This run uses the ASAP7 PDK with modified .lib files. The gates' delay, capacitance and power values were changed, so the results differ from those of the original ASAP7. The other PDK files (.lef, .gds, wire RC) are unchanged.

**src/rtl/mem_stage_ws.sv**
```systemverilog
// MEM pipeline stage: drives the data bus with a wait-state handshake, formats sub-word loads and stores,
// flags misaligned accesses and bus timeouts, and feeds the MEM/WB register under stall/flush control.
module mem_stage_ws #(
    parameter int DATA_W     = 32,
    parameter int ADDR_W     = 30,
    parameter int REG_ADDR_W = 5,
    parameter int TIMEOUT    = 255
) (
    input  logic                  clk,
    input  logic                  reset,
    input  logic [DATA_W-1:0]     bus_rd_data,
    input  logic                  bus_rdy_,
    output logic [ADDR_W-1:0]     bus_addr,
    output logic                  bus_as_,
    output logic                  bus_rw,
    output logic [DATA_W/8-1:0]   bus_be,
    output logic [DATA_W-1:0]     bus_wr_data,
    input  logic                  stall,
    input  logic                  flush,
    input  logic                  ex_en,
    input  logic [3:0]            ex_mem_op,
    input  logic [DATA_W-1:0]     ex_mem_wr_data,
    input  logic [REG_ADDR_W-1:0] ex_dst_addr,
    input  logic                  ex_gpr_we_,
    input  logic [DATA_W-1:0]     ex_out,
    output logic                  mem_busy,
    output logic                  mem_en,
    output logic [REG_ADDR_W-1:0] mem_dst_addr,
    output logic                  mem_gpr_we_,
    output logic [DATA_W-1:0]     mem_out,
    output logic [1:0]            mem_exp
);

    localparam int BE_W  = DATA_W / 8;
    localparam int OFS_W = $clog2(BE_W);
    localparam int CNT_W = (TIMEOUT > 1) ? $clog2(TIMEOUT) : 1;
    localparam logic [CNT_W-1:0] CNT_LAST = CNT_W'(TIMEOUT - 1);

    localparam logic [3:0] OP_LW  = 4'd1;
    localparam logic [3:0] OP_LH  = 4'd2;
    localparam logic [3:0] OP_LHU = 4'd3;
    localparam logic [3:0] OP_LB  = 4'd4;
    localparam logic [3:0] OP_LBU = 4'd5;
    localparam logic [3:0] OP_SW  = 4'd6;
    localparam logic [3:0] OP_SH  = 4'd7;
    localparam logic [3:0] OP_SB  = 4'd8;

    localparam logic [1:0] EXP_NONE = 2'b00;
    localparam logic [1:0] EXP_MIS  = 2'b01;
    localparam logic [1:0] EXP_TMO  = 2'b10;

    typedef enum logic [1:0] {
        ST_IDLE = 2'd0,
        ST_WAIT = 2'd1,
        ST_DONE = 2'd2
    } state_e;

    state_e             state;
    logic [CNT_W-1:0]   cnt;
    logic [DATA_W-1:0]  buf_out;
    logic [1:0]         buf_exp;

    logic               is_load;
    logic               is_store;
    logic               size_w;
    logic               size_h;
    logic               sign_ext;
    logic               aligned;
    logic               misalign;
    logic               acc_valid;
    logic [OFS_W-1:0]   ofs;
    logic               req_idle;
    logic               timing_out;
    logic               drive_req;
    logic [DATA_W-1:0]  load_val;
    logic [DATA_W-1:0]  res_out;
    logic [1:0]         res_exp;

    function automatic logic [DATA_W-1:0] load_align(input logic [DATA_W-1:0] raw,
                                                     input logic [OFS_W-1:0]  lane,
                                                     input logic              w,
                                                     input logic              h,
                                                     input logic              sgn);
        logic [DATA_W-1:0] sh;
        logic [DATA_W-1:0] res;
        sh = raw >> {lane, 3'b000};
        if (w) begin
            res = sh;
        end else if (h) begin
            res = sgn ? {{(DATA_W-16){sh[15]}}, sh[15:0]} : {{(DATA_W-16){1'b0}}, sh[15:0]};
        end else begin
            res = sgn ? {{(DATA_W-8){sh[7]}}, sh[7:0]} : {{(DATA_W-8){1'b0}}, sh[7:0]};
        end
        return res;
    endfunction

    function automatic logic [BE_W-1:0] store_be(input logic [OFS_W-1:0] lane,
                                                 input logic w,
                                                 input logic h);
        logic [BE_W-1:0] be;
        if (w) begin
            be = {BE_W{1'b1}};
        end else if (h) begin
            be = BE_W'(2'b11) << lane;
        end else begin
            be = BE_W'(1'b1) << lane;
        end
        return be;
    endfunction

    function automatic logic [DATA_W-1:0] store_data(input logic [DATA_W-1:0] d,
                                                     input logic w,
                                                     input logic h);
        logic [DATA_W-1:0] res;
        if (w) begin
            res = d;
        end else if (h) begin
            res = {(DATA_W/16){d[15:0]}};
        end else begin
            res = {BE_W{d[7:0]}};
        end
        return res;
    endfunction

    // Opcode decode and alignment check
    always_comb begin
        is_load  = 1'b0;
        is_store = 1'b0;
        size_w   = 1'b0;
        size_h   = 1'b0;
        sign_ext = 1'b0;
        case (ex_mem_op)
            OP_LW:   begin is_load = 1'b1; size_w = 1'b1; end
            OP_LH:   begin is_load = 1'b1; size_h = 1'b1; sign_ext = 1'b1; end
            OP_LHU:  begin is_load = 1'b1; size_h = 1'b1; end
            OP_LB:   begin is_load = 1'b1; sign_ext = 1'b1; end
            OP_LBU:  begin is_load = 1'b1; end
            OP_SW:   begin is_store = 1'b1; size_w = 1'b1; end
            OP_SH:   begin is_store = 1'b1; size_h = 1'b1; end
            OP_SB:   begin is_store = 1'b1; end
            default: begin is_load = 1'b0; is_store = 1'b0; end
        endcase
        ofs = ex_out[OFS_W-1:0];
        if (size_w) begin
            aligned = (ofs == {OFS_W{1'b0}});
        end else if (size_h) begin
            aligned = ~ofs[0];
        end else begin
            aligned = 1'b1;
        end
        acc_valid = ex_en & (is_load | is_store) & aligned;
        misalign  = ex_en & (is_load | is_store) & ~aligned;
    end

    // Request qualification; the strobe falls in the cycle the wait budget runs out
    always_comb begin
        req_idle   = ~reset & (state == ST_IDLE) & acc_valid & ~stall & ~flush;
        timing_out = (state == ST_WAIT) & (cnt == CNT_LAST) & bus_rdy_ & ~flush;
        drive_req  = ~reset & (req_idle | ((state == ST_WAIT) & ~flush & ~timing_out));
        mem_busy   = (req_idle & bus_rdy_) | ((state == ST_WAIT) & ~flush & bus_rdy_ & ~timing_out);
        load_val   = load_align(bus_rd_data, ofs, size_w, size_h, sign_ext);
    end

    // Bus signalling
    always_comb begin
        bus_addr = ex_out[ADDR_W+OFS_W-1:OFS_W];
        if (drive_req) begin
            bus_as_     = 1'b0;
            bus_rw      = ~is_store;
            bus_be      = is_store ? store_be(ofs, size_w, size_h) : {BE_W{1'b1}};
            bus_wr_data = is_store ? store_data(ex_mem_wr_data, size_w, size_h) : {DATA_W{1'b0}};
        end else begin
            bus_as_     = 1'b1;
            bus_rw      = 1'b1;
            bus_be      = {BE_W{1'b0}};
            bus_wr_data = {DATA_W{1'b0}};
        end
    end

    // Result offered to MEM/WB this cycle
    always_comb begin
        res_out = ex_out;
        res_exp = EXP_NONE;
        case (state)
            ST_IDLE: begin
                if (misalign) begin
                    res_exp = EXP_MIS;
                end else if (req_idle && is_load) begin
                    res_out = load_val;
                end else begin
                    res_out = ex_out;
                end
            end
            ST_WAIT: begin
                if (timing_out) begin
                    res_exp = EXP_TMO;
                end else if (is_load) begin
                    res_out = load_val;
                end else begin
                    res_out = ex_out;
                end
            end
            ST_DONE: begin
                res_out = buf_out;
                res_exp = buf_exp;
            end
            default: begin
                res_out = ex_out;
                res_exp = EXP_NONE;
            end
        endcase
    end

    // Handshake FSM, wait counter and stall buffer
    always_ff @(posedge clk or posedge reset) begin
        if (reset) begin
            state   <= ST_IDLE;
            cnt     <= {CNT_W{1'b0}};
            buf_out <= {DATA_W{1'b0}};
            buf_exp <= EXP_NONE;
        end else begin
            case (state)
                ST_IDLE: begin
                    cnt <= {CNT_W{1'b0}};
                    if (req_idle && bus_rdy_) begin
                        state <= ST_WAIT;
                    end else begin
                        state <= ST_IDLE;
                    end
                end
                ST_WAIT: begin
                    if (flush) begin
                        state <= ST_IDLE;
                        cnt   <= {CNT_W{1'b0}};
                    end else if (!bus_rdy_ || timing_out) begin
                        cnt <= {CNT_W{1'b0}};
                        if (stall) begin
                            state   <= ST_DONE;
                            buf_out <= res_out;
                            buf_exp <= res_exp;
                        end else begin
                            state <= ST_IDLE;
                        end
                    end else begin
                        cnt <= cnt + CNT_W'(1);
                    end
                end
                ST_DONE: begin
                    if (flush || !stall) begin
                        state <= ST_IDLE;
                    end else begin
                        state <= ST_DONE;
                    end
                end
                default: begin
                    state <= ST_IDLE;
                    cnt   <= {CNT_W{1'b0}};
                end
            endcase
        end
    end

    // MEM/WB register: stall holds, flush clears, a pending access inserts a bubble
    always_ff @(posedge clk or posedge reset) begin
        if (reset) begin
            mem_en       <= 1'b0;
            mem_dst_addr <= {REG_ADDR_W{1'b0}};
            mem_gpr_we_  <= 1'b1;
            mem_out      <= {DATA_W{1'b0}};
            mem_exp      <= EXP_NONE;
        end else if (stall) begin
            mem_en       <= mem_en;
            mem_dst_addr <= mem_dst_addr;
            mem_gpr_we_  <= mem_gpr_we_;
            mem_out      <= mem_out;
            mem_exp      <= mem_exp;
        end else if (flush) begin
            mem_en      <= 1'b0;
            mem_gpr_we_ <= 1'b1;
            mem_out     <= {DATA_W{1'b0}};
            mem_exp     <= EXP_NONE;
        end else if (mem_busy) begin
            mem_en      <= 1'b0;
            mem_gpr_we_ <= 1'b1;
        end else begin
            mem_en       <= ex_en;
            mem_dst_addr <= ex_dst_addr;
            mem_gpr_we_  <= ex_gpr_we_ | (res_exp != EXP_NONE);
            mem_out      <= res_out;
            mem_exp      <= res_exp;
        end
    end

endmodule
```
**config.mk**
```make
export PLATFORM = asap7
export DESIGN_NAME = mem_stage_ws
export DESIGN_NICKNAME = d
export VERILOG_FILES = /design/src/rtl/mem_stage_ws.sv
export SDC_FILE = /design/constraint.sdc
export NUM_CORES = 1
export LEC_CHECK = 0
export ABC_AREA = 1
export ABC_CLOCK_PERIOD_IN_PS = 546
export BC_NLDM_LIB_FILES = /design/modified/asap7sc7p5t_AO_RVT_FF_nldm_211120.lib /design/modified/asap7sc7p5t_INVBUF_RVT_FF_nldm_220122.lib /design/modified/asap7sc7p5t_OA_RVT_FF_nldm_211120.lib /design/modified/asap7sc7p5t_SIMPLE_RVT_FF_nldm_211120.lib /design/modified/asap7sc7p5t_SEQ_RVT_FF_nldm_220123.lib
export BUFFER_PORTS_ARGS = -buffer_cell BUFx4_ASAP7_75t_R
export CORE_MARGIN = 1
export CORE_UTILIZATION = 45
export CORNER = BC
export CTS_BUF_LIST = BUFx4_ASAP7_75t_R BUFx8_ASAP7_75t_R
export DETAILED_ROUTE_END_ITERATION = 10
export HOLD_SLACK_MARGIN = 8.0
export PLACE_DENSITY = 0.69
export SYNTH_ARGS = -nofsm -noshare
export SYNTH_HDL_FRONTEND = slang
export SYNTH_SLANG_ARGS = --single-unit
```
**constraint.sdc**
```tcl
# times in ps, capacitances in fF
create_clock -name clk -period 546 [get_ports clk]
set_clock_uncertainty 20 [all_clocks]
set_input_delay 27.3 -clock clk [delete_from_list [all_inputs] [get_ports clk]]
set_output_delay 27.3 -clock clk [all_outputs]
set_load 5 [all_outputs]
```
**asap7_excerpts/config.mk**
```make
# Some lines of asap7/config.mk
# The design's config.mk overrides what is set with ?=.
export DONT_USE_CELLS          = *x1p*_ASAP7* *xp*_ASAP7*
export DONT_USE_CELLS          += SDF* ICG*
export IO_PLACER_H             ?= M4
export IO_PLACER_V             ?= M5
export PLACE_DENSITY ?= 0.60
export MIN_ROUTING_LAYER       ?= M2
export MIN_CLK_ROUTING_LAYER   ?= M4
export MAX_ROUTING_LAYER       ?= M7
```
**asap7_excerpts/tech.lef**
```lef
# Some lines of asap7/lef/asap7_tech_1x_201209.lef
LAYER M2
  TYPE ROUTING ;
  DIRECTION HORIZONTAL ;
  WIDTH 0.018 ;
  PITCH 0.045 0.036 ;
END M2
LAYER M3
  TYPE ROUTING ;
  DIRECTION VERTICAL ;
  PITCH 0.036 ;
  WIDTH 0.018 ;
END M3
LAYER M4
  TYPE ROUTING ;
  DIRECTION HORIZONTAL ;
  PITCH 0.048 ;
  WIDTH 0.024 ;
END M4
LAYER M5
  TYPE ROUTING ;
  DIRECTION VERTICAL ;
  PITCH 0.048 ;
  WIDTH 0.024 ;
END M5
LAYER M6
  TYPE ROUTING ;
  DIRECTION HORIZONTAL ;
  PITCH 0.064 ;
  WIDTH 0.032 ;
END M6
LAYER M7
  TYPE ROUTING ;
  DIRECTION VERTICAL ;
  PITCH 0.064 ;
  WIDTH 0.032 ;
  TYPE ROUTING ;
  DIRECTION VERTICAL ;
END M7
# Some lines of asap7/lef/asap7sc7p5t_28_R_1x_220121a.lef
SITE asap7sc7p5t
  CLASS CORE ;
  SIZE 0.054 BY 0.270 ;
END asap7sc7p5t
```
**asap7_excerpts/setRC.tcl**
```tcl
# Some lines of asap7/setRC.tcl
# kohm/um and fF/um, for estimates until the routed wires are extracted.
set_layer_rc -layer M2 -resistance 4.62311E-02 -capacitance 1.84542E-01
set_layer_rc -layer M3 -resistance 3.63251E-02 -capacitance 1.53955E-01
set_layer_rc -layer M4 -resistance 2.03083E-02 -capacitance 1.89434E-01
set_layer_rc -layer M5 -resistance 1.93005E-02 -capacitance 1.71593E-01
set_layer_rc -layer M6 -resistance 1.18619E-02 -capacitance 1.76146E-01
set_layer_rc -layer M7 -resistance 1.25311E-02 -capacitance 1.47030E-01
set_wire_rc -signal -resistance 3.23151E-02 -capacitance 1.73323E-01
set_wire_rc -clock -resistance 5.13971E-02 -capacitance 1.44549E-01
```
**asap7_excerpts/modified/cells.lib**
```liberty
/* modified .lib: these are not the original PDK's values */
/* Excerpt of the modified library that the flow read. Cells: for some kinds of gate, the type with
   the most total area after synthesis (run 1). It also covers part of the worst setup path after
   layout (run 1). Some of that path's arcs have their delay table, with only the index points near
   the path's slews and loads. Where several tables fit an arc's edges, the slowest sets its delay;
   tables that set no delay on this path are left out. The other tables are samples, cut to their
   first index points. All files have the units and conditions of the first. Everything else is left
   out. */
/* /design/modified/asap7sc7p5t_AO_RVT_FF_nldm_211120.lib (modified) */
library (asap7sc7p5t_AO_RVT_FF_nldm_211120) {
  delay_model : table_lookup;
  capacitive_load_unit (1,ff);
  leakage_power_unit : "1pW";
  time_unit : "1ps";
  voltage_unit : "1V";
  nom_voltage : 0.77;
  lu_table_template (delay_template_7x7_x1) {
    variable_1 : input_net_transition;
    variable_2 : total_output_net_capacitance;
  }
  cell (AOI21x1_ASAP7_75t_R) {
    area : 0.11664;
    leakage_power () {
      value : 40.3963;
    }
    pin (Y) {
      direction : output;
      function : "(!A1 * !B) + (!A2 * !B)";
      max_capacitance : 23.04;
      timing () {
        related_pin : "B";
        timing_sense : negative_unate;
        timing_type : combinational;
        when : "(A1 * !A2)";
        cell_fall (delay_template_7x7_x1) {
          index_1 ("80, 160, 320");
          index_2 ("0.36, 0.72, 1.44");
          values ( \
            "17.7268, 20.9383, 26.6279", \
            "22.2837, 26.4478, 33.8076", \
            "26.5886, 32.2153, 42.0544" \
          );
        }
      }
    }
    pin (A1) {
      direction : input;
      capacitance : 0.917445;
      rise_capacitance : 0.905227;
      fall_capacitance : 0.917445;
    }
    pin (A2) {
      direction : input;
      capacitance : 0.80643;
      rise_capacitance : 0.805742;
      fall_capacitance : 0.80643;
    }
    pin (B) {
      direction : input;
      capacitance : 0.918799;
      rise_capacitance : 0.918799;
      fall_capacitance : 0.916956;
    }
  }
}
/* /design/modified/asap7sc7p5t_INVBUF_RVT_FF_nldm_220122.lib (modified) */
library (asap7sc7p5t_INVBUF_RVT_FF_nldm_211120) {
  lu_table_template (delay_template_7x7_x1) {
    variable_1 : input_net_transition;
    variable_2 : total_output_net_capacitance;
  }
  cell (BUFx2_ASAP7_75t_R) {
    area : 0.0729;
    leakage_power () {
      value : 68.7131;
    }
    pin (Y) {
      direction : output;
      function : "A";
      max_capacitance : 92.16;
    }
    pin (A) {
      direction : input;
      capacitance : 0.571272;
      rise_capacitance : 0.571272;
      fall_capacitance : 0.570939;
    }
  }
  cell (BUFx4_ASAP7_75t_R) {
    area : 0.10206;
    pin (Y) {
      direction : output;
      function : "A";
      max_capacitance : 184.32;
      timing () {
        related_pin : "A";
        timing_sense : positive_unate;
        timing_type : combinational;
        cell_fall (delay_template_7x7_x1) {
          index_1 ("10, 20, 40, 80");
          index_2 ("2.88, 5.76");
          values ( \
            "23.5208, 26.5248", \
            "27.51, 30.4963", \
            "34.6549, 37.7033", \
            "44.8455, 48.1224" \
          );
        }
      }
    }
    pin (A) {
      direction : input;
      capacitance : 0.576146;
      rise_capacitance : 0.576146;
      fall_capacitance : 0.575674;
    }
  }
  cell (INVx1_ASAP7_75t_R) {
    area : 0.04374;
    leakage_power () {
      value : 19.8959;
    }
    pin (Y) {
      direction : output;
      function : "!A";
      max_capacitance : 46.08;
      timing () {
        related_pin : "A";
        timing_sense : negative_unate;
        timing_type : combinational;
        cell_rise (delay_template_7x7_x1) {
          index_1 ("20, 40, 80");
          index_2 ("0.72, 1.44, 2.88");
          values ( \
            "8.68634, 11.5546, 16.0743", \
            "11.5826, 15.3862, 21.4407", \
            "15.5679, 20.7902, 28.861" \
          );
        }
      }
    }
    pin (A) {
      direction : input;
      capacitance : 0.69739;
      rise_capacitance : 0.697352;
      fall_capacitance : 0.69739;
    }
  }
}
/* /design/modified/asap7sc7p5t_OA_RVT_FF_nldm_211120.lib (modified) */
library (asap7sc7p5t_OA_RVT_FF_nldm_211120) {
  lu_table_template (delay_template_7x7_x1) {
    variable_1 : input_net_transition;
    variable_2 : total_output_net_capacitance;
  }
  power_lut_template (power_template_7x7_x1) {
    variable_1 : input_transition_time;
    variable_2 : total_output_net_capacitance;
  }
  cell (OA21x2_ASAP7_75t_R) {
    area : 0.10206;
    pin (Y) {
      direction : output;
      function : "(A1 * B) + (A2 * B)";
      max_capacitance : 92.16;
      timing () {
        related_pin : "A2";
        timing_sense : positive_unate;
        timing_type : combinational;
        cell_fall (delay_template_7x7_x1) {
          index_1 ("5, 10");
          index_2 ("11.52, 23.04");
          values ( \
            "38.118, 55.0112", \
            "39.7868, 56.7025" \
          );
        }
      }
    }
    pin (A1) {
      direction : input;
      capacitance : 0.562705;
      rise_capacitance : 0.555209;
      fall_capacitance : 0.562705;
    }
    pin (A2) {
      direction : input;
      capacitance : 0.590126;
      rise_capacitance : 0.590126;
      fall_capacitance : 0.590063;
    }
    pin (B) {
      direction : input;
      capacitance : 0.579052;
      rise_capacitance : 0.579052;
      fall_capacitance : 0.572619;
    }
  }
  cell (OAI21x1_ASAP7_75t_R) {
    area : 0.11664;
    leakage_power () {
      value : 57.692;
    }
    pin (Y) {
      direction : output;
      function : "(!A1 * !A2) + (!B)";
      max_capacitance : 46.08;
      internal_power () {
        related_pin : "B";
        when : "(!A1 * A2)";
        rise_power (power_template_7x7_x1) {
          index_1 ("5, 10");
          index_2 ("0.72, 1.44");
          values ( \
            "0.614213, 0.62609", \
            "0.599985, 0.607151" \
          );
        }
      }
    }
    pin (A1) {
      direction : input;
      capacitance : 1.12768;
      rise_capacitance : 1.12768;
      fall_capacitance : 1.11468;
    }
    pin (A2) {
      direction : input;
      capacitance : 0.981817;
      rise_capacitance : 0.980625;
      fall_capacitance : 0.981817;
    }
    pin (B) {
      direction : input;
      capacitance : 1.25479;
      rise_capacitance : 1.25423;
      fall_capacitance : 1.25479;
    }
  }
}
/* /design/modified/asap7sc7p5t_SIMPLE_RVT_FF_nldm_211120.lib (modified) */
library (asap7sc7p5t_SIMPLE_RVT_FF_nldm_250407) {
  lu_table_template (delay_template_7x7) {
    variable_1 : input_net_transition;
    variable_2 : total_output_net_capacitance;
  }
  power_lut_template (power_template_7x7) {
    variable_1 : input_transition_time;
    variable_2 : total_output_net_capacitance;
  }
  cell (AND2x2_ASAP7_75t_R) {
    area : 0.08748;
    cell_leakage_power : 42.0392;
    leakage_power () {
      value : 42.0392;
    }
    pin (Y) {
      direction : output;
      function : "(A * B)";
      max_capacitance : 92.16;
      timing () {
        related_pin : "B";
        timing_sense : positive_unate;
        timing_type : combinational;
        cell_fall (delay_template_7x7) {
          index_1 ("10, 20");
          index_2 ("1.44, 2.88, 5.76");
          values ( \
            "20.243, 23.1594, 28.1304", \
            "24.4005, 27.297, 32.2899" \
          );
        }
      }
    }
    pin (A) {
      direction : input;
      capacitance : 0.452422;
      rise_capacitance : 0.452422;
      fall_capacitance : 0.443389;
    }
    pin (B) {
      direction : input;
      capacitance : 0.461609;
      rise_capacitance : 0.460911;
      fall_capacitance : 0.461609;
    }
  }
  cell (NAND2x1_ASAP7_75t_R) {
    area : 0.08748;
    cell_leakage_power : 32.8603;
    leakage_power () {
      value : 32.8603;
    }
    pin (Y) {
      direction : output;
      function : "(!A) + (!B)";
      max_capacitance : 46.08;
      internal_power () {
        related_pin : "B";
        rise_power (power_template_7x7) {
          index_1 ("5, 10");
          index_2 ("0.72, 1.44, 2.88");
          values ( \
            "0.450646, 0.492702, 0.531182", \
            "0.411016, 0.447504, 0.489944" \
          );
        }
      }
    }
    pin (A) {
      direction : input;
      capacitance : 0.755286;
      rise_capacitance : 0.755286;
      fall_capacitance : 0.731717;
    }
    pin (B) {
      direction : input;
      capacitance : 0.756385;
      rise_capacitance : 0.755258;
      fall_capacitance : 0.756385;
    }
  }
  cell (NAND2x2_ASAP7_75t_R) {
    area : 0.1458;
    pin (Y) {
      direction : output;
      function : "(!A) + (!B)";
      max_capacitance : 92.16;
      timing () {
        related_pin : "B";
        timing_sense : negative_unate;
        timing_type : combinational;
        cell_rise (delay_template_7x7) {
          index_1 ("20, 40, 80");
          index_2 ("11.52, 23.04");
          values ( \
            "30.5283, 49.1438", \
            "38.8464, 57.5522", \
            "51.9158, 74.2336" \
          );
        }
      }
    }
    pin (A) {
      direction : input;
      capacitance : 1.46936;
      rise_capacitance : 1.46936;
      fall_capacitance : 1.42533;
    }
    pin (B) {
      direction : input;
      capacitance : 1.55523;
      rise_capacitance : 1.55256;
      fall_capacitance : 1.55523;
    }
  }
  cell (NOR2x1_ASAP7_75t_R) {
    area : 0.08748;
    cell_leakage_power : 28.4412;
    leakage_power () {
      value : 28.4412;
    }
    pin (Y) {
      direction : output;
      function : "(!A * !B)";
      max_capacitance : 46.08;
      timing () {
        related_pin : "B";
        timing_sense : negative_unate;
        timing_type : combinational;
        cell_fall (delay_template_7x7) {
          index_1 ("40, 80");
          index_2 ("0.72, 1.44, 2.88");
          values ( \
            "13.006, 16.9848, 23.4087", \
            "16.575, 21.8099, 30.2546" \
          );
        }
      }
    }
    pin (A) {
      direction : input;
      capacitance : 1.00228;
      rise_capacitance : 0.96853;
      fall_capacitance : 1.00228;
    }
    pin (B) {
      direction : input;
      capacitance : 1.01585;
      rise_capacitance : 1.01585;
      fall_capacitance : 1.01405;
    }
  }
  cell (OR2x2_ASAP7_75t_R) {
    area : 0.08748;
    cell_leakage_power : 87.5752;
    leakage_power () {
      value : 87.5752;
    }
    pin (Y) {
      direction : output;
      function : "(A) + (B)";
      max_capacitance : 92.16;
      timing () {
        related_pin : "A";
        timing_sense : positive_unate;
        timing_type : combinational;
        cell_rise (delay_template_7x7) {
          index_1 ("5, 10");
          index_2 ("1.44, 2.88");
          values ( \
            "23.8538, 27.7871", \
            "26.4601, 30.3833" \
          );
        }
      }
    }
    pin (A) {
      direction : input;
      capacitance : 0.48226;
      rise_capacitance : 0.471669;
      fall_capacitance : 0.48226;
    }
    pin (B) {
      direction : input;
      capacitance : 0.480515;
      rise_capacitance : 0.480515;
      fall_capacitance : 0.480036;
    }
  }
  cell (TIEHIx1_ASAP7_75t_R) {
    area : 0.04374;
    cell_leakage_power : 0.380532;
    leakage_power () {
      value : 0.380532;
    }
    pin (H) {
      direction : output;
      function : "1";
    }
  }
  cell (XOR2x2_ASAP7_75t_R) {
    area : 0.16038;
    cell_leakage_power : 100.941;
    leakage_power () {
      value : 100.941;
    }
    pin (Y) {
      direction : output;
      function : "(A * !B) + (!A * B)";
      max_capacitance : 92.16;
      timing () {
        related_pin : "A";
        timing_sense : non_unate;
        timing_type : combinational;
        cell_rise (delay_template_7x7) {
          index_1 ("5, 10");
          index_2 ("1.44, 2.88, 5.76");
          values ( \
            "25.1139, 27.9245, 32.7092", \
            "26.7091, 29.5243, 34.3079" \
          );
        }
      }
    }
    pin (A) {
      direction : input;
      capacitance : 0.707036;
      rise_capacitance : 0.65229;
      fall_capacitance : 0.707036;
    }
    pin (B) {
      direction : input;
      capacitance : 0.768035;
      rise_capacitance : 0.768035;
      fall_capacitance : 0.763392;
    }
  }
}
/* /design/modified/asap7sc7p5t_SEQ_RVT_FF_nldm_220123.lib (modified) */
library (asap7sc7p5t_SEQ_RVT_FF_nldm_220123) {
  lu_table_template (delay_template_7x7) {
    variable_1 : input_net_transition;
    variable_2 : total_output_net_capacitance;
  }
  power_lut_template (passive_power_template_7x1) {
    variable_1 : input_transition_time;
  }
  cell (DFFASRHQNx1_ASAP7_75t_R) {
    area : 0.37908;
    leakage_power () {
      value : 101.056;
    }
    pin (QN) {
      direction : output;
      function : "IQN";
      max_capacitance : 46.08;
      timing () {
        related_pin : "CLK";
        timing_sense : non_unate;
        timing_type : rising_edge;
        cell_fall (delay_template_7x7) {
          index_1 ("20, 40");
          index_2 ("1.44, 2.88, 5.76");
          values ( \
            "68.9518, 78.6926, 93.5242", \
            "75.3379, 85.0645, 99.9081" \
          );
        }
      }
    }
    pin (CLK) {
      direction : input;
      capacitance : 0.477994;
      rise_capacitance : 0.477994;
      fall_capacitance : 0.47781;
      internal_power () {
        when : "(!D * !RESETN * !SETN * !QN)";
        rise_power (passive_power_template_7x1) {
          index_1 ("5, 10, 20");
          values ( \
            "0.38133, 0.375812, 0.370468" \
          );
        }
      }
    }
    pin (D) {
      direction : input;
      capacitance : 0.592258;
      rise_capacitance : 0.592258;
      fall_capacitance : 0.589485;
    }
    pin (RESETN) {
      direction : input;
      capacitance : 0.762764;
      rise_capacitance : 0.762764;
      fall_capacitance : 0.760288;
    }
    pin (SETN) {
      direction : input;
      capacitance : 1.10624;
      rise_capacitance : 1.104;
      fall_capacitance : 1.10624;
    }
    ff (IQN,IQNN) {
      clear : "!SETN";
      clocked_on : "CLK";
      next_state : "!D";
      preset : "!RESETN";
    }
  }
}
```
Results with the modified .lib:
Yosys cells after proc, flatten, opt, wreduce, memory -nomap -nowiden
Cells that the tools add are included.
- bits in registers: 85
- input bits: 112
- output and inout port bits: 110
- word-level logic and storage cells: 117
- add/sub/neg operators: 1
- equality and inequality tests: 13
- shift-type cells: 3
- muxes and demuxes: 46
- bitwise logic cells: 28
- reductions and logical operators: 17
- operators by type and width (cell ; count):
    2-to-1 mux 32 bit ; 14
    case mux 32 bit (3 select lines) ; 1
    >> shifter 32 x 5 -> 32 bit ; 1
    AND 1 bit ; 16
    == test 4 x 3 -> 1 bit, second input constant ; 4
    2-to-1 mux 4 bit ; 4
    2-to-1 mux 8 bit ; 2
    case mux 8 bit (2 select lines) ; 1
    2-to-1 mux 1 bit ; 15
    2-to-1 mux 2 bit ; 7
    case mux 2 bit (3 select lines) ; 2
    adder 8 x 1 -> 8 bit, second input constant ; 1
    == test 4 x 2 -> 1 bit, second input constant ; 2
    == test 8 bit, second input constant ; 1
    inverter 1 bit ; 8
    OR reduction 3 bit ; 2
    OR reduction 5 bit ; 1
    == test 4 x 1 -> 1 bit, second input constant ; 1
    == test 4 bit, second input constant ; 1
    zero test 2 bit ; 2
    bitwise OR 1 bit ; 4
    AND reduction 4 bit ; 1
    OR reduction 2 bit ; 2
    left shift 1 x 2 -> 4 bit, first input constant ; 1
    11 further kinds ; 14

Longest topological paths before layout
Gate-level depths: netlist (run 1).
- word-level depth: 15
- mapped depth: 15
- mapped depth without buffers: 14

Worst setup path after synthesis (run 1)
No wires, ideal clock.
- kind: input to output
- start: in reset
- end: out bus_wr_data[24]
- data arrival time: 438.9 ps
- path slack: 59.8 ps
- cell stages on the path: 8
- buffers on the path: 2
- cells stage by stage: INVx1 NAND2x1 NOR3x2 OA21x2 BUFx3 NAND2x2 BUFx6f AOI21x1
- word-level cells in the longest chain between the ends: 8
- RTL lines (element ; line ; text):
    start: declaration ; 10 ; input logic reset,
    inverter 1 bit * ; 157, 159 ;
    AND 1 bit (4 in a row) ; 157 ; req_idle = ~reset & (state == ST_IDLE) & acc_valid & ~stall & ~flush;
    bitwise OR 1 bit ; 159 ; drive_req = ~reset & (req_idle | ((state == ST_WAIT) & ~flush & ~timing_out));
    AND 1 bit * ; 159 ;
    2-to-1 mux 32 bit * ; 167 ; if (drive_req) begin
    end: declaration ; 17 ; output logic [DATA_W-1:0] bus_wr_data,
Every way passes the cells marked *; elsewhere a longest branch is shown, timed or not.

Worst setup path after layout (run 1)
- start: reg state[1]
- end: out bus_wr_data[20]
- word-level cells in the longest chain between the ends: 9
- elaborated cells between the ends (all ways): 15
- RTL lines (element ; line ; text):
    start: declaration ; 58 ; state_e state;
    start signal: assignment ; 217 ; state <= ST_IDLE;
    start signal: assignment ; 226 ; state <= ST_WAIT;
    start signal: assignment ; 228 ; state <= ST_IDLE;
    == test 2 x 1 -> 1 bit ; 158, 159 ;
    AND 1 bit (3 in a row) ; 158 ; timing_out = (state == ST_WAIT) & (cnt == CNT_LAST) & bus_rdy_ & ~flush;
    inverter 1 bit ; 159 ;
    AND 1 bit ; 159 ;
    bitwise OR 1 bit * ; 159 ;
    AND 1 bit * ; 159 ;
    2-to-1 mux 32 bit * ; 167 ;
Marked as above.

Use of the excerpt's cells after synthesis (run 1)
- instances and area (cell ; count ; area of all instances (µm²)):
    DFFASRHQNx1 ; 85 ; 32.222
    NAND2x1 ; 290 ; 25.369
    OAI21x1 ; 138 ; 16.096
    INVx1 ; 179 ; 7.829
    NOR2x1 ; 73 ; 6.386
    AOI21x1 ; 53 ; 6.182
    BUFx2 ; 77 ; 5.613
    AND2x2 ; 26 ; 2.274
    NAND2x2 ; 10 ; 1.458
    OA21x2 ; 13 ; 1.327
    OR2x2 ; 10 ; 0.875
    XOR2x2 ; 1 ; 0.160
    TIEHIx1 ; 1 ; 0.044
    other types (22) ; 152 ; 18.356
    total ; 1108 ; 124.192

Cell delays on the worst setup path of the routed design (run 1)
With extracted wires. A load is pins plus wire; the timer also models wire resistance, so a delay can differ from the table's value at that load.
- kind: register to output
- launch clock arrival: 58.8 ps
- arcs (cell ; pins ; edge in and out ; input wire delay (ps) ; input slew (ps) ; fanout ; load capacitance (fF) ; cell delay (ps) ; arrival at the output (ps)):
    DFFASRHQNx1 ; CLK->QN ; rise->fall ; 0.0 ; 26.2 ; 4 ; 3.78 ; 85.2 ; 144.0
    INVx1 ; A->Y ; fall->rise ; 0.1 ; 49.5 ; 1 ; 2.17 ; 19.9 ; 163.9
    NOR2x2 ; B->Y ; rise->fall ; 0.2 ; 25.0 ; 13 ; 17.13 ; 34.3 ; 198.4
    INVx2 ; A->Y ; fall->rise ; 1.3 ; 69.7 ; 10 ; 12.22 ; 38.0 ; 237.7
    NOR2x1 ; B->Y ; rise->fall ; 1.3 ; 53.4 ; 2 ; 1.13 ; 16.7 ; 255.7
    AND2x2 ; B->Y ; fall->fall ; 0.1 ; 19.5 ; 1 ; 0.70 ; 22.7 ; 278.5
    OA21x2 ; A2->Y ; fall->fall ; 0.1 ; 7.3 ; 17 ; 13.99 ; 38.8 ; 317.3
    NAND2x2 ; B->Y ; fall->rise ; 4.2 ; 55.3 ; 18 ; 19.81 ; 56.2 ; 377.8
    AOI21x1 ; B->Y ; rise->fall ; 5.9 ; 90.6 ; 1 ; 0.65 ; 21.0 ; 404.7
    BUFx4 ; A->Y ; fall->fall ; 0.0 ; 31.6 ; 1 ; 5.31 ; 33.9 ; 438.6
- data arrival time: 439.3 ps
- data required time: 498.7 ps
- path slack: 59.4 ps

Results with the modified .lib:
==> impl_metrics.py, run 1 <==
metrics = {
    "status": {
        "status": "finished clean",
    },
    "placed_design": {
        "dp_hpwl_mm": 2.34,
        "io_buffer_count": 221,
        "place.gp.congestion": 0.571,
    },
    "synthesis": {
        "synth_flop_cell": "DFFASRHQNx1",
        "yosysSeqAreaShare_pct": 25.9,
        "synthAdderAreaFrac_pct": 0,
        "synth_seq_cells": 85,
        "yosys.area_share.simple_pct": 35.3,
        "netlist_area_um2": 124,
        "synth-compound-area-share_pct": 26.3,
        "syn_avg_cell_area_um2": 0.112,
        "synth-xor-area-share_pct": 0.129,
        "synth_comb_area_leader": "simple AND/OR/NAND/NOR gates",
        "synthDistinctLibCells": 35,
        "synth_warnings": 1,
        "async_flop_share_pct": 100,
        "synthCells": 1108,
    },
    "worst_setup_path": {
        "crit_family": "simple AND/OR/NAND/NOR gates",
        "worstPathBufferInverterCount": 3,
        "crit_type": "reg2out",
        "slowest_delay_ps": 85,
        "crit_path_end_kind": "output port",
        "rrSetupSlack_ps": 89,
        "r2r_end": "mem_en",
        "r2r_start": "state[1]",
        "cp_slowest_cell": "DFFASRHQNx1",
        "crit_arrival_ps": 439,
        "reg2reg_depth": 11,
        "startpoint_type": "register",
        "critPathMaxFanout": 18,
        "cp_cell_sequence": "INVx1 -> NOR2x2 -> INVx2 -> NOR2x1 -> AND2x2 -> OA21x2 -> NAND2x2 -> AOI21x1 -> BUFx4",
        "startpoint": "state[1]",
        "critPathRequiredTime_ps": 499,
    },
    "power": {
        "powerDensity_nw_per_um2": 4270,
        "p_seq_share_pct": 33.0,
        "p_leak_uw": 0.0543,
        "p_switching_uw": 242,
        "finalPower_uw": 666,
        "p_int_uw": 424,
        "clockPowerShare_pct": 22.3,
        "combPwrFrac_pct": 44.7,
        "switching_share_pct": 36.3,
        "worst_ir_drop_vdd_mv": 2.12,
    },
    "floorplan": {
        "core_area_um2": 273,
        "dieArea_um2": 346,
        "rows": 61,
        "initial_utilization_pct": 45.5,
        "die_h_um": 18.6,
        "io_pins": 222,
        "fp.dieW_um": 18.6,
    },
    "layout": {
        "n_fill_cell": 1606,
        "antenna_cells": 0,
        "final_common_cell": "NAND2x1",
        "syn_to_final_growth_pct": 25.6,
        "drive_gt1_share_pct": 29.2,
        "final_cell_mix": "NAND2x1, BUFx4, INVx1, OAI21x1",
        "final_nets": 1542,
    },
    "sta": {
        "finalHoldViolCount": 0,
        "final.min_clock_period_ps": 487,
        "max_slew.worst_pin.slew_ps": 220,
        "fmax_mhz": 2060,
        "max-slew-margin-rel_pct": 31.2,
        "maxSlewViolCount": 0,
        "finalSetupViolCount": 0,
        "period_share_pct": 89.1,
        "rsz0062_at_grt": "no",
        "fin_setup_tns_ps": 0,
    },
    "global_route": {
        "grt.overflow.total": 0,
        "grt_max_degree": 86,
        "grt_util_all_layers_pct": 11.1,
        "grt_pass1_vias": 9705,
        "grt_pass1_wl_mm": 4.95,
    },
    "route": {
        "detail-route-antenna-nets": 0,
        "drc": 0,
        "drt_iter0_markers": 139,
        "viasPerCell": 6.58,
        "wl_m4_um": 292,
        "first_pass_iters": 4,
        "drt_wl_total_mm": 3.15,
        "vias": 10200,
        "m2_length_mm": 1.20,
        "wl_per_cell_um": 2.02,
        "wl_m3_mm": 1.50,
    },
    "cts": {
        "cts_buffer_depth": 2,
        "htree_levels": 3,
        "clk_pin_slew_ps": 26,
        "cts_tree": "built",
        "clock_tree.root_cell": "BUFx4",
        "cts_buffers": 9,
        "insertion_delay_ps": 59,
        "cts_sinks": 85,
        "post-cts-setup-buffer-count": 0,
    },
    "min_path": {
        "worstHoldStart": "ex_out[4]",
        "hp-class": "in2reg",
        "whs_path_depth": 8,
        "min_to": "buf_out[4]",
    },
    "job": {
        "drv_cap": 0,
    },
}
[how the worst max path moves through the flow]
| stage | endpoint | slack (ps) | cells after the start |
|---|---|---|---|
| final | bus_wr_data[20] | 59 | 9 |
| after global routing | bus_wr_data[17] | 35 | 9 |
| after CTS | bus_wr_data[18] | 60 | 9 |
| after detailed placement | buf_out[31] | 106 | 12 |
| after global placement | mem_out[31] | 109 | 14 |
| after floorplan | bus_wr_data[24] | 60 | 8 |
[per-stage QoR]
stage	instance area [um2]	cells	utilization, %	worst slack, ps	hold slack, ps
after detailed placement	148	1460	54.4	106	27.8
after CTS	156	1555	57.1	60.3	8.02
after floorplan	128	1192	-	59.8	2.21
final	156	1556	57.1	59.4	10.2
after global routing	156	1556	57.1	35.5	9.52
after global placement	148	1460	54.4	109	27.7
[Yosys cell counts (2+ instances only)]
library cell  number  share of area [%]
NAND2x2           10                1.2
DFFASRHQNx1       85                 26
OAI22x1            7               0.82
OAI21x1          138                 13
AO22x1             9               0.95
NAND2x1          290                 20
AOI21x1           53                5.0
NOR2x1            73                5.1
INVx2              6               0.28
BUFx6f             2               0.23
BUFx2             77                4.5
OA22x2             9                1.1
BUFx3              8               0.56
AO21x1            32                2.3
AND2x2            26                1.8
NOR2x2             5               0.59
OA211x2            3               0.28
AOI22x1           15                1.8
OA21x2            13                1.1
NAND3x1           24                3.1
OR2x2             10               0.70
INVx1            179                6.3
AND3x1            22                1.5
[state kept, by name, indices dropped and copies added, names as in the netlist]
signal and cells:
cnt 8, buf_out 32, mem_dst_addr 5, state 2, mem_exp 2, mem_out 32, mem_en 1, mem_gpr_we_ 1
buf_exp 2
[final cells by class]
cell class / instances / area [um2] / area share [%]
clock buffer: 9 / 0.919 / 0.589
clock inverter: 6 / 0.744 / 0.477
inverter: 186 / 8.28 / 5.31
multi-input combinational: 747 / 76.8 / 49.2
sequential: 85 / 32.2 / 20.7
tap: 122 / 3.56 / 2.28
tie: 85 / 3.72 / 2.38
timing repair buffer: 316 / 29.7 / 19.1
[cell families (layout without fill, tap and decap cells)]
family	Yosys count	after routing
simple gates	466	466
flops	85	85
compound gates	280	280
other cells	1	85
xor+xnor	1	1
buf+inv	275	517
[power groups by stage]
stage	Sequential (uW)	Clock [uW]	Combinational, uW
after detailed placement	226	0	282
after global placement	226	0	281
after floorplan	225	0	203
after CTS	220	150	297
final	220	149	297
after global routing	221	157	310
[layer usage]
layer	part of all wire, %	track usage, %	vias up
M7	0	0	-
M6	0	0	0
M5	4.9	3.04	2
M4	9.3	2.82	158
M3	48	22.4	573
M2	38	26.2	5524
M1	-	-	3989
[worst min-delay path, stage by stage]
cell	delay [ps]
BUFx2	12
BUFx4	22
INVx1	7
NAND2x1	7
NAND2x1	9
OAI21x1	12
NAND2x1	9
NAND2x1	7
[repair_timing]
item | CTS | global route
hold endpoints to repair | 161 | 7
endpoints found under the setup margin | 0 | 0
hold buffers | 80 | 1
gates resized for setup | 0 | 0
(Power assumes the default switching activity.)
==> inputs of run 2 (changes only) <==
Settings changed: RECOVER_POWER from default to 25.
Results with the modified .lib:
==> impl_metrics.py, run 2 (synthesis gave the netlist of run 1 again) <==
metrics = {
    "status": {
        "status": "finished clean",
    },
    "route": {
        "wl_m3_mm": 1.50,
        "vias": 10200,
        "wl_m4_um": 290,
        "viasPerCell": 6.58,
        "first_pass_iters": 4,
        "m2_length_mm": 1.21,
        "drt_iter0_markers": 139,
        "drt_wl_total_mm": 3.15,
        "detail-route-antenna-nets": 0,
        "wl_per_cell_um": 2.02,
        "drc": 0,
    },
    "layout": {
        "final_nets": 1542,
        "top_regs": "buf_out (32), mem_out (32), cnt (8)",
        "antenna_cells": 0,
        "n_fill_cell": 1608,
        "multiInputGateArea_um2": 76.8,
        "syn_to_final_growth_pct": 25.5,
        "final_core_util_pct": 57.1,
        "regArea_um2": 32.2,
        "drive_gt1_share_pct": 29.1,
        "final_common_cell": "NAND2x1",
        "fin_area_um2": 156,
        "final_cell_mix": "NAND2x1, BUFx4, INVx1, OAI21x1",
    },
    "worst_setup_path": {
        "r2r_start": "state[1]",
        "crit_arrival_ps": 439,
        "r2r_end": "mem_en",
        "reg2reg_depth": 11,
        "crit_path_end_kind": "output port",
        "crit_type": "reg2out",
        "startpoint_type": "register",
        "startpoint": "state[1]",
        "rrSetupSlack_ps": 89,
        "critPathRequiredTime_ps": 499,
        "critPathMaxFanout": 18,
    },
    "placed_design": {
        "io_buffer_count": 221,
        "place.gp.congestion": 0.571,
        "dp_hpwl_mm": 2.34,
        "placed_cell_area_um2": 148,
    },
    "min_path": {
        "whs_path_depth": 8,
        "worstHoldStart": "ex_out[4]",
        "hp-class": "in2reg",
        "min_to": "buf_out[4]",
    },
    "sta": {
        "rsz0062_at_grt": "no",
        "max_slew.worst_pin.slew_ps": 316,
        "final.min_clock_period_ps": 487,
        "max-slew-margin-rel_pct": 1.31,
        "finalHoldViolCount": 0,
        "finalSetupViolCount": 0,
        "fmax_mhz": 2060,
        "whs_ps": 10.3,
        "maxSlewViolCount": 0,
        "fin_setup_tns_ps": 0,
        "period_share_pct": 89.1,
    },
    "power": {
        "powerDensity_nw_per_um2": 4270,
        "finalPower_uw": 666,
        "p_leak_uw": 0.0542,
        "worst_ir_drop_vdd_mv": 2.12,
    },
    "cts": {
        "cts_buffer_depth": 2,
        "htree_levels": 3,
        "post-cts-setup-buffer-count": 0,
        "clk_pin_slew_ps": 26,
        "cts_buffers": 9,
        "cts_tree": "built",
        "insertion_delay_ps": 59,
        "cts_sinks": 85,
        "clock_tree.root_cell": "BUFx4",
    },
    "global_route": {
        "grt_pass1_wl_mm": 4.95,
        "grt_pass1_vias": 9705,
        "grt.overflow.total": 0,
        "grt_util_all_layers_pct": 11.1,
        "grt_max_degree": 86,
    },
    "floorplan": {
        "die_h_um": 18.6,
        "dieArea_um2": 346,
        "fp.dieW_um": 18.6,
        "initial_utilization_pct": 45.5,
        "io_pins": 222,
        "core_area_um2": 273,
        "rows": 61,
    },
    "job": {
        "drv_cap": 0,
    },
}
run 2: changes by cell type in the layout (fill, tap and decap cells not counted):
cell / before / now
BUFx2: 81 / 82
BUFx6f: 1 / 0
INVx1: 178 / 179
INVx2: 7 / 6
run 2: per-layer routing:
layer	share of wire, %	global-route usage, %	up-vias
M6	0	0	0
M4	9.2	2.82	156
M1	-	-	3989
M3	48	22.4	570
M7	0	0	-
M2	38	26.2	5520
M5	4.9	3.04	2
run 2: through the flow:
| stage | instances | setup slack, ps |
|---|---|---|
| 6_report | 1556 | 59.5 |
| 5_1_grt | 1556 | 35.5 |
| 4_1_cts | 1555 | 60.3 |
| 3_5_place_dp | 1460 | 106 |
| 3_3_place_gp | 1460 | 109 |
| 2_1_floorplan | 1192 | 59.8 |
run 2: worst max-delay path, cell delays in order (launching register included):
cell         delay (ps)
DFFASRHQNx1          85
INVx1                20
NOR2x2               34
INVx2                38
NOR2x1               17
AND2x2               23
OA21x2               39
NAND2x2              56
AOI21x1              21
BUFx4                34
run 2: what timing repair did:
item,in CTS,in global routing
hold buffers,80,1
resized for setup,0,0
hold endpoints to repair,161,7
run 2: how the worst max path moves through the flow:
stage               slack (ps)  cells past startpoint              end
global placement           109                     14      mem_out[31]
global route                35                      9  bus_wr_data[17]
detailed placement         106                     12      buf_out[31]
floorplan                   60                      8  bus_wr_data[24]
CTS                         60                      9  bus_wr_data[18]
finish                      59                      9  bus_wr_data[20]
run 2: power by group:
part / internal, uW / total, uW / switching (uW)
combinational: 154 / 297 / 143
clock: 58.0 / 148 / 90.4
sequential: 212 / 220 / 8.12
total: 424 / 666 / 242
run 2: layout make-up:
cell class / instances / share of cell area (%)
multi-input cells: 747 / 49.3
flip-flops and latches: 85 / 20.7
repair buffers: 316 / 19.0
inverters: 186 / 5.30
tie cells: 85 / 2.38
well taps: 122 / 2.28
clock buffers: 9 / 0.589
clock inverters: 6 / 0.477
==> inputs of run 3 (changes only) <==
Settings changed: ABC_AREA 1 to 0, PLACE_DENSITY 0.69 to 0.71.
Results with the modified .lib:
==> impl_metrics.py, run 3 <==
metrics = {
    "global_route": {
        "grt_pass1_wl_mm": 4.37,
        "grt.overflow.total": 0,
        "grt_max_degree": 86,
        "grt_pass1_vias": 8270,
        "grt_util_all_layers_pct": 11.5,
    },
    "route": {
        "wl_m4_um": 349,
        "wl_per_cell_um": 2.29,
        "drc": 0,
        "drt_wl_total_mm": 2.87,
        "wl_m3_mm": 1.38,
        "first_pass_iters": 4,
        "vias": 9161,
        "m2_length_mm": 1.04,
        "viasPerCell": 7.32,
        "detail-route-antenna-nets": 0,
        "drt_iter0_markers": 175,
    },
    "min_path": {
        "worstHoldStart": "ex_out[15]",
        "min_to": "buf_out[15]",
        "hp-class": "in2reg",
        "whs_path_depth": 4,
    },
    "placed_design": {
        "place_ws_ps": 67.7,
        "io_buffer_count": 221,
        "place.gp.congestion": 0.576,
        "dp_hpwl_mm": 2.11,
        "placed_cell_area_um2": 127,
    },
    "layout": {
        "syn_to_final_growth_pct": 29.1,
        "antenna_cells": 0,
        "final_nets": 1248,
        "final_common_cell": "BUFx4",
        "fin_area_um2": 133,
        "top_regs": "buf_out (32), mem_out (32), cnt (8)",
        "drive_gt1_share_pct": 47.7,
        "final_cell_mix": "BUFx4, OA21x2, DFFASRHQNx1, TIEHIx1, AO21x1",
    },
    "floorplan": {
        "io_pins": 222,
        "fp.dieW_um": 17.1,
        "die_h_um": 17.1,
        "rows": 55,
        "initial_utilization_pct": 46.1,
        "dieArea_um2": 294,
        "core_area_um2": 224,
    },
    "cts": {
        "htree_levels": 3,
        "insertion_delay_ps": 57,
        "cts_buffer_depth": 2,
        "post-cts-setup-buffer-count": 0,
        "cts_tree": "built",
        "clk_pin_slew_ps": 26,
        "cts_sinks": 85,
        "cts_buffers": 9,
        "clock_tree.root_cell": "BUFx4",
    },
    "sta": {
        "whs_ps": 11.2,
        "maxSlewViolCount": 0,
        "fin_setup_tns_ps": 0,
        "fin_ws_ps": 33.4,
        "max_slew.worst_pin.slew_ps": 316,
        "rsz0062_at_grt": "no",
        "finalSetupViolCount": 0,
        "period_share_pct": 93.9,
        "fmax_mhz": 1950,
        "final.min_clock_period_ps": 513,
        "max-slew-margin-rel_pct": 1.38,
        "finalHoldViolCount": 0,
    },
    "worst_setup_path": {
        "r2r_end": "mem_dst_addr[0]",
        "critPathRequiredTime_ps": 499,
        "critPathMaxFanout": 29,
        "rrSetupSlack_ps": 59,
        "crit_type": "reg2out",
        "startpoint_type": "register",
        "crit_arrival_ps": 465,
        "r2r_start": "cnt[5]",
        "crit_path_end_kind": "output port",
        "crit_family": "simple AND/OR/NAND/NOR gates",
        "slowest_delay_ps": 84,
        "cp_cell_sequence": "OR4x1 -> OR5x1 -> OA211x2 -> AO21x1 -> AND2x2 -> OA21x2 -> BUFx4",
        "reg2reg_depth": 7,
        "worstPathBufferInverterCount": 1,
        "cp_slowest_cell": "DFFASRHQNx1",
    },
    "synthesis": {
        "syn_avg_cell_area_um2": 0.123,
        "synth_top_area_cell": "DFFASRHQNx1",
        "synthCells": 837,
        "synth_warnings": 1,
        "synthDistinctLibCells": 38,
        "synth_top_cell_area_share_pct": 31.2,
        "synth_flop_cell": "DFFASRHQNx1",
        "async_flop_share_pct": 100,
        "netlist_area_um2": 103,
        "synthTopCellsByCount": "OA21x2, DFFASRHQNx1, BUFx2, AO21x1, AND2x2",
        "yosysSeqAreaShare_pct": 31.3,
        "synth_seq_cells": 85,
        "yosysMostFrequentCell": "OA21x2",
        "synth_area_leaders": "DFFASRHQNx1, OA21x2, AO21x1, AND2x2, BUFx2",
    },
    "power": {
        "powerDensity_nw_per_um2": 4950,
        "p_leak_uw": 0.0494,
        "worst_ir_drop_vdd_mv": 1.61,
        "finalPower_uw": 659,
    },
    "job": {
        "drv_cap": 0,
    },
    "status": {
        "status": "finished clean",
    },
}
==> run 3: worst max-delay path by stage <==
stage / slack (ps) / depth (start not counted) / start / endpoint
after floorplan: 54 / 8 / reset / mem_out[8]
after global placement: 70 / 7 / cnt[5] / mem_dst_addr[0]
after detailed placement: 68 / 7 / cnt[5] / mem_dst_addr[0]
after CTS: 37 / 7 / cnt[5] / bus_be[0]
after global routing: 22 / 7 / cnt[5] / bus_be[2]
final: 33 / 7 / cnt[5] / bus_be[2]
==> run 3: cell type report <==
type	instances	area [um2]
inverter	74	3.24
tap	110	3.21
multi-input combinational	588	60.9
sequential	85	32.2
fill	1258	90.6
tie	85	3.72
clock buffer	10	1.09
timing repair buffer	293	28.0
clock inverter	6	0.744
==> run 3: worst min-delay path: cells and delay by family <==
family	cells	cell delay (ps)
AO/OA/AOI/OAI	2	52
buffers and inverters	2	33
==> run 3: cell families after synthesis <==
group                     count (synthesis)  share of synthesized area, %
xor gates and xnor gates                  3                         0.467
other                                     1                        0.0424
buffers and inverters                   163                          9.66
DFF                                      85                          31.3
AOI/OAI and AO/OA                       318                          35.5
and+or+nand+nor                         267                          23.1
==> run 3: metal layers <==
metal | track usage [%] | up-vias | part of all wire [%]
M1 | - | 3409 | -
M2 | 25.4 | 4973 | 36
M3 | 23.1 | 673 | 48
M4 | 4.81 | 106 | 12
M5 | 2.88 | 0 | 3.3
M6 | 0 | 0 | 0
M7 | 0 | - | 0
==> run 3: metrics by stage <==
stage	instances	util [%]
6_report	1251	59.5
3_5_place_dp	1174	56.7
2_1_floorplan	921	-
5_1_grt	1251	59.5
4_1_cts	1251	59.5
3_3_place_gp	1174	56.7
==> run 3: timing repair <==
item                                   4_1_cts  5_1_grt
endpoints found under the hold margin      136        0
gates resized for setup                      0        0
hold buffers                                61        0
==> run 3: where the power goes <==
group	internal [uW]	total (uW)	switching, uW
registers	225	236	10.9
clock network	66.8	157	90.6
logic	158	266	108
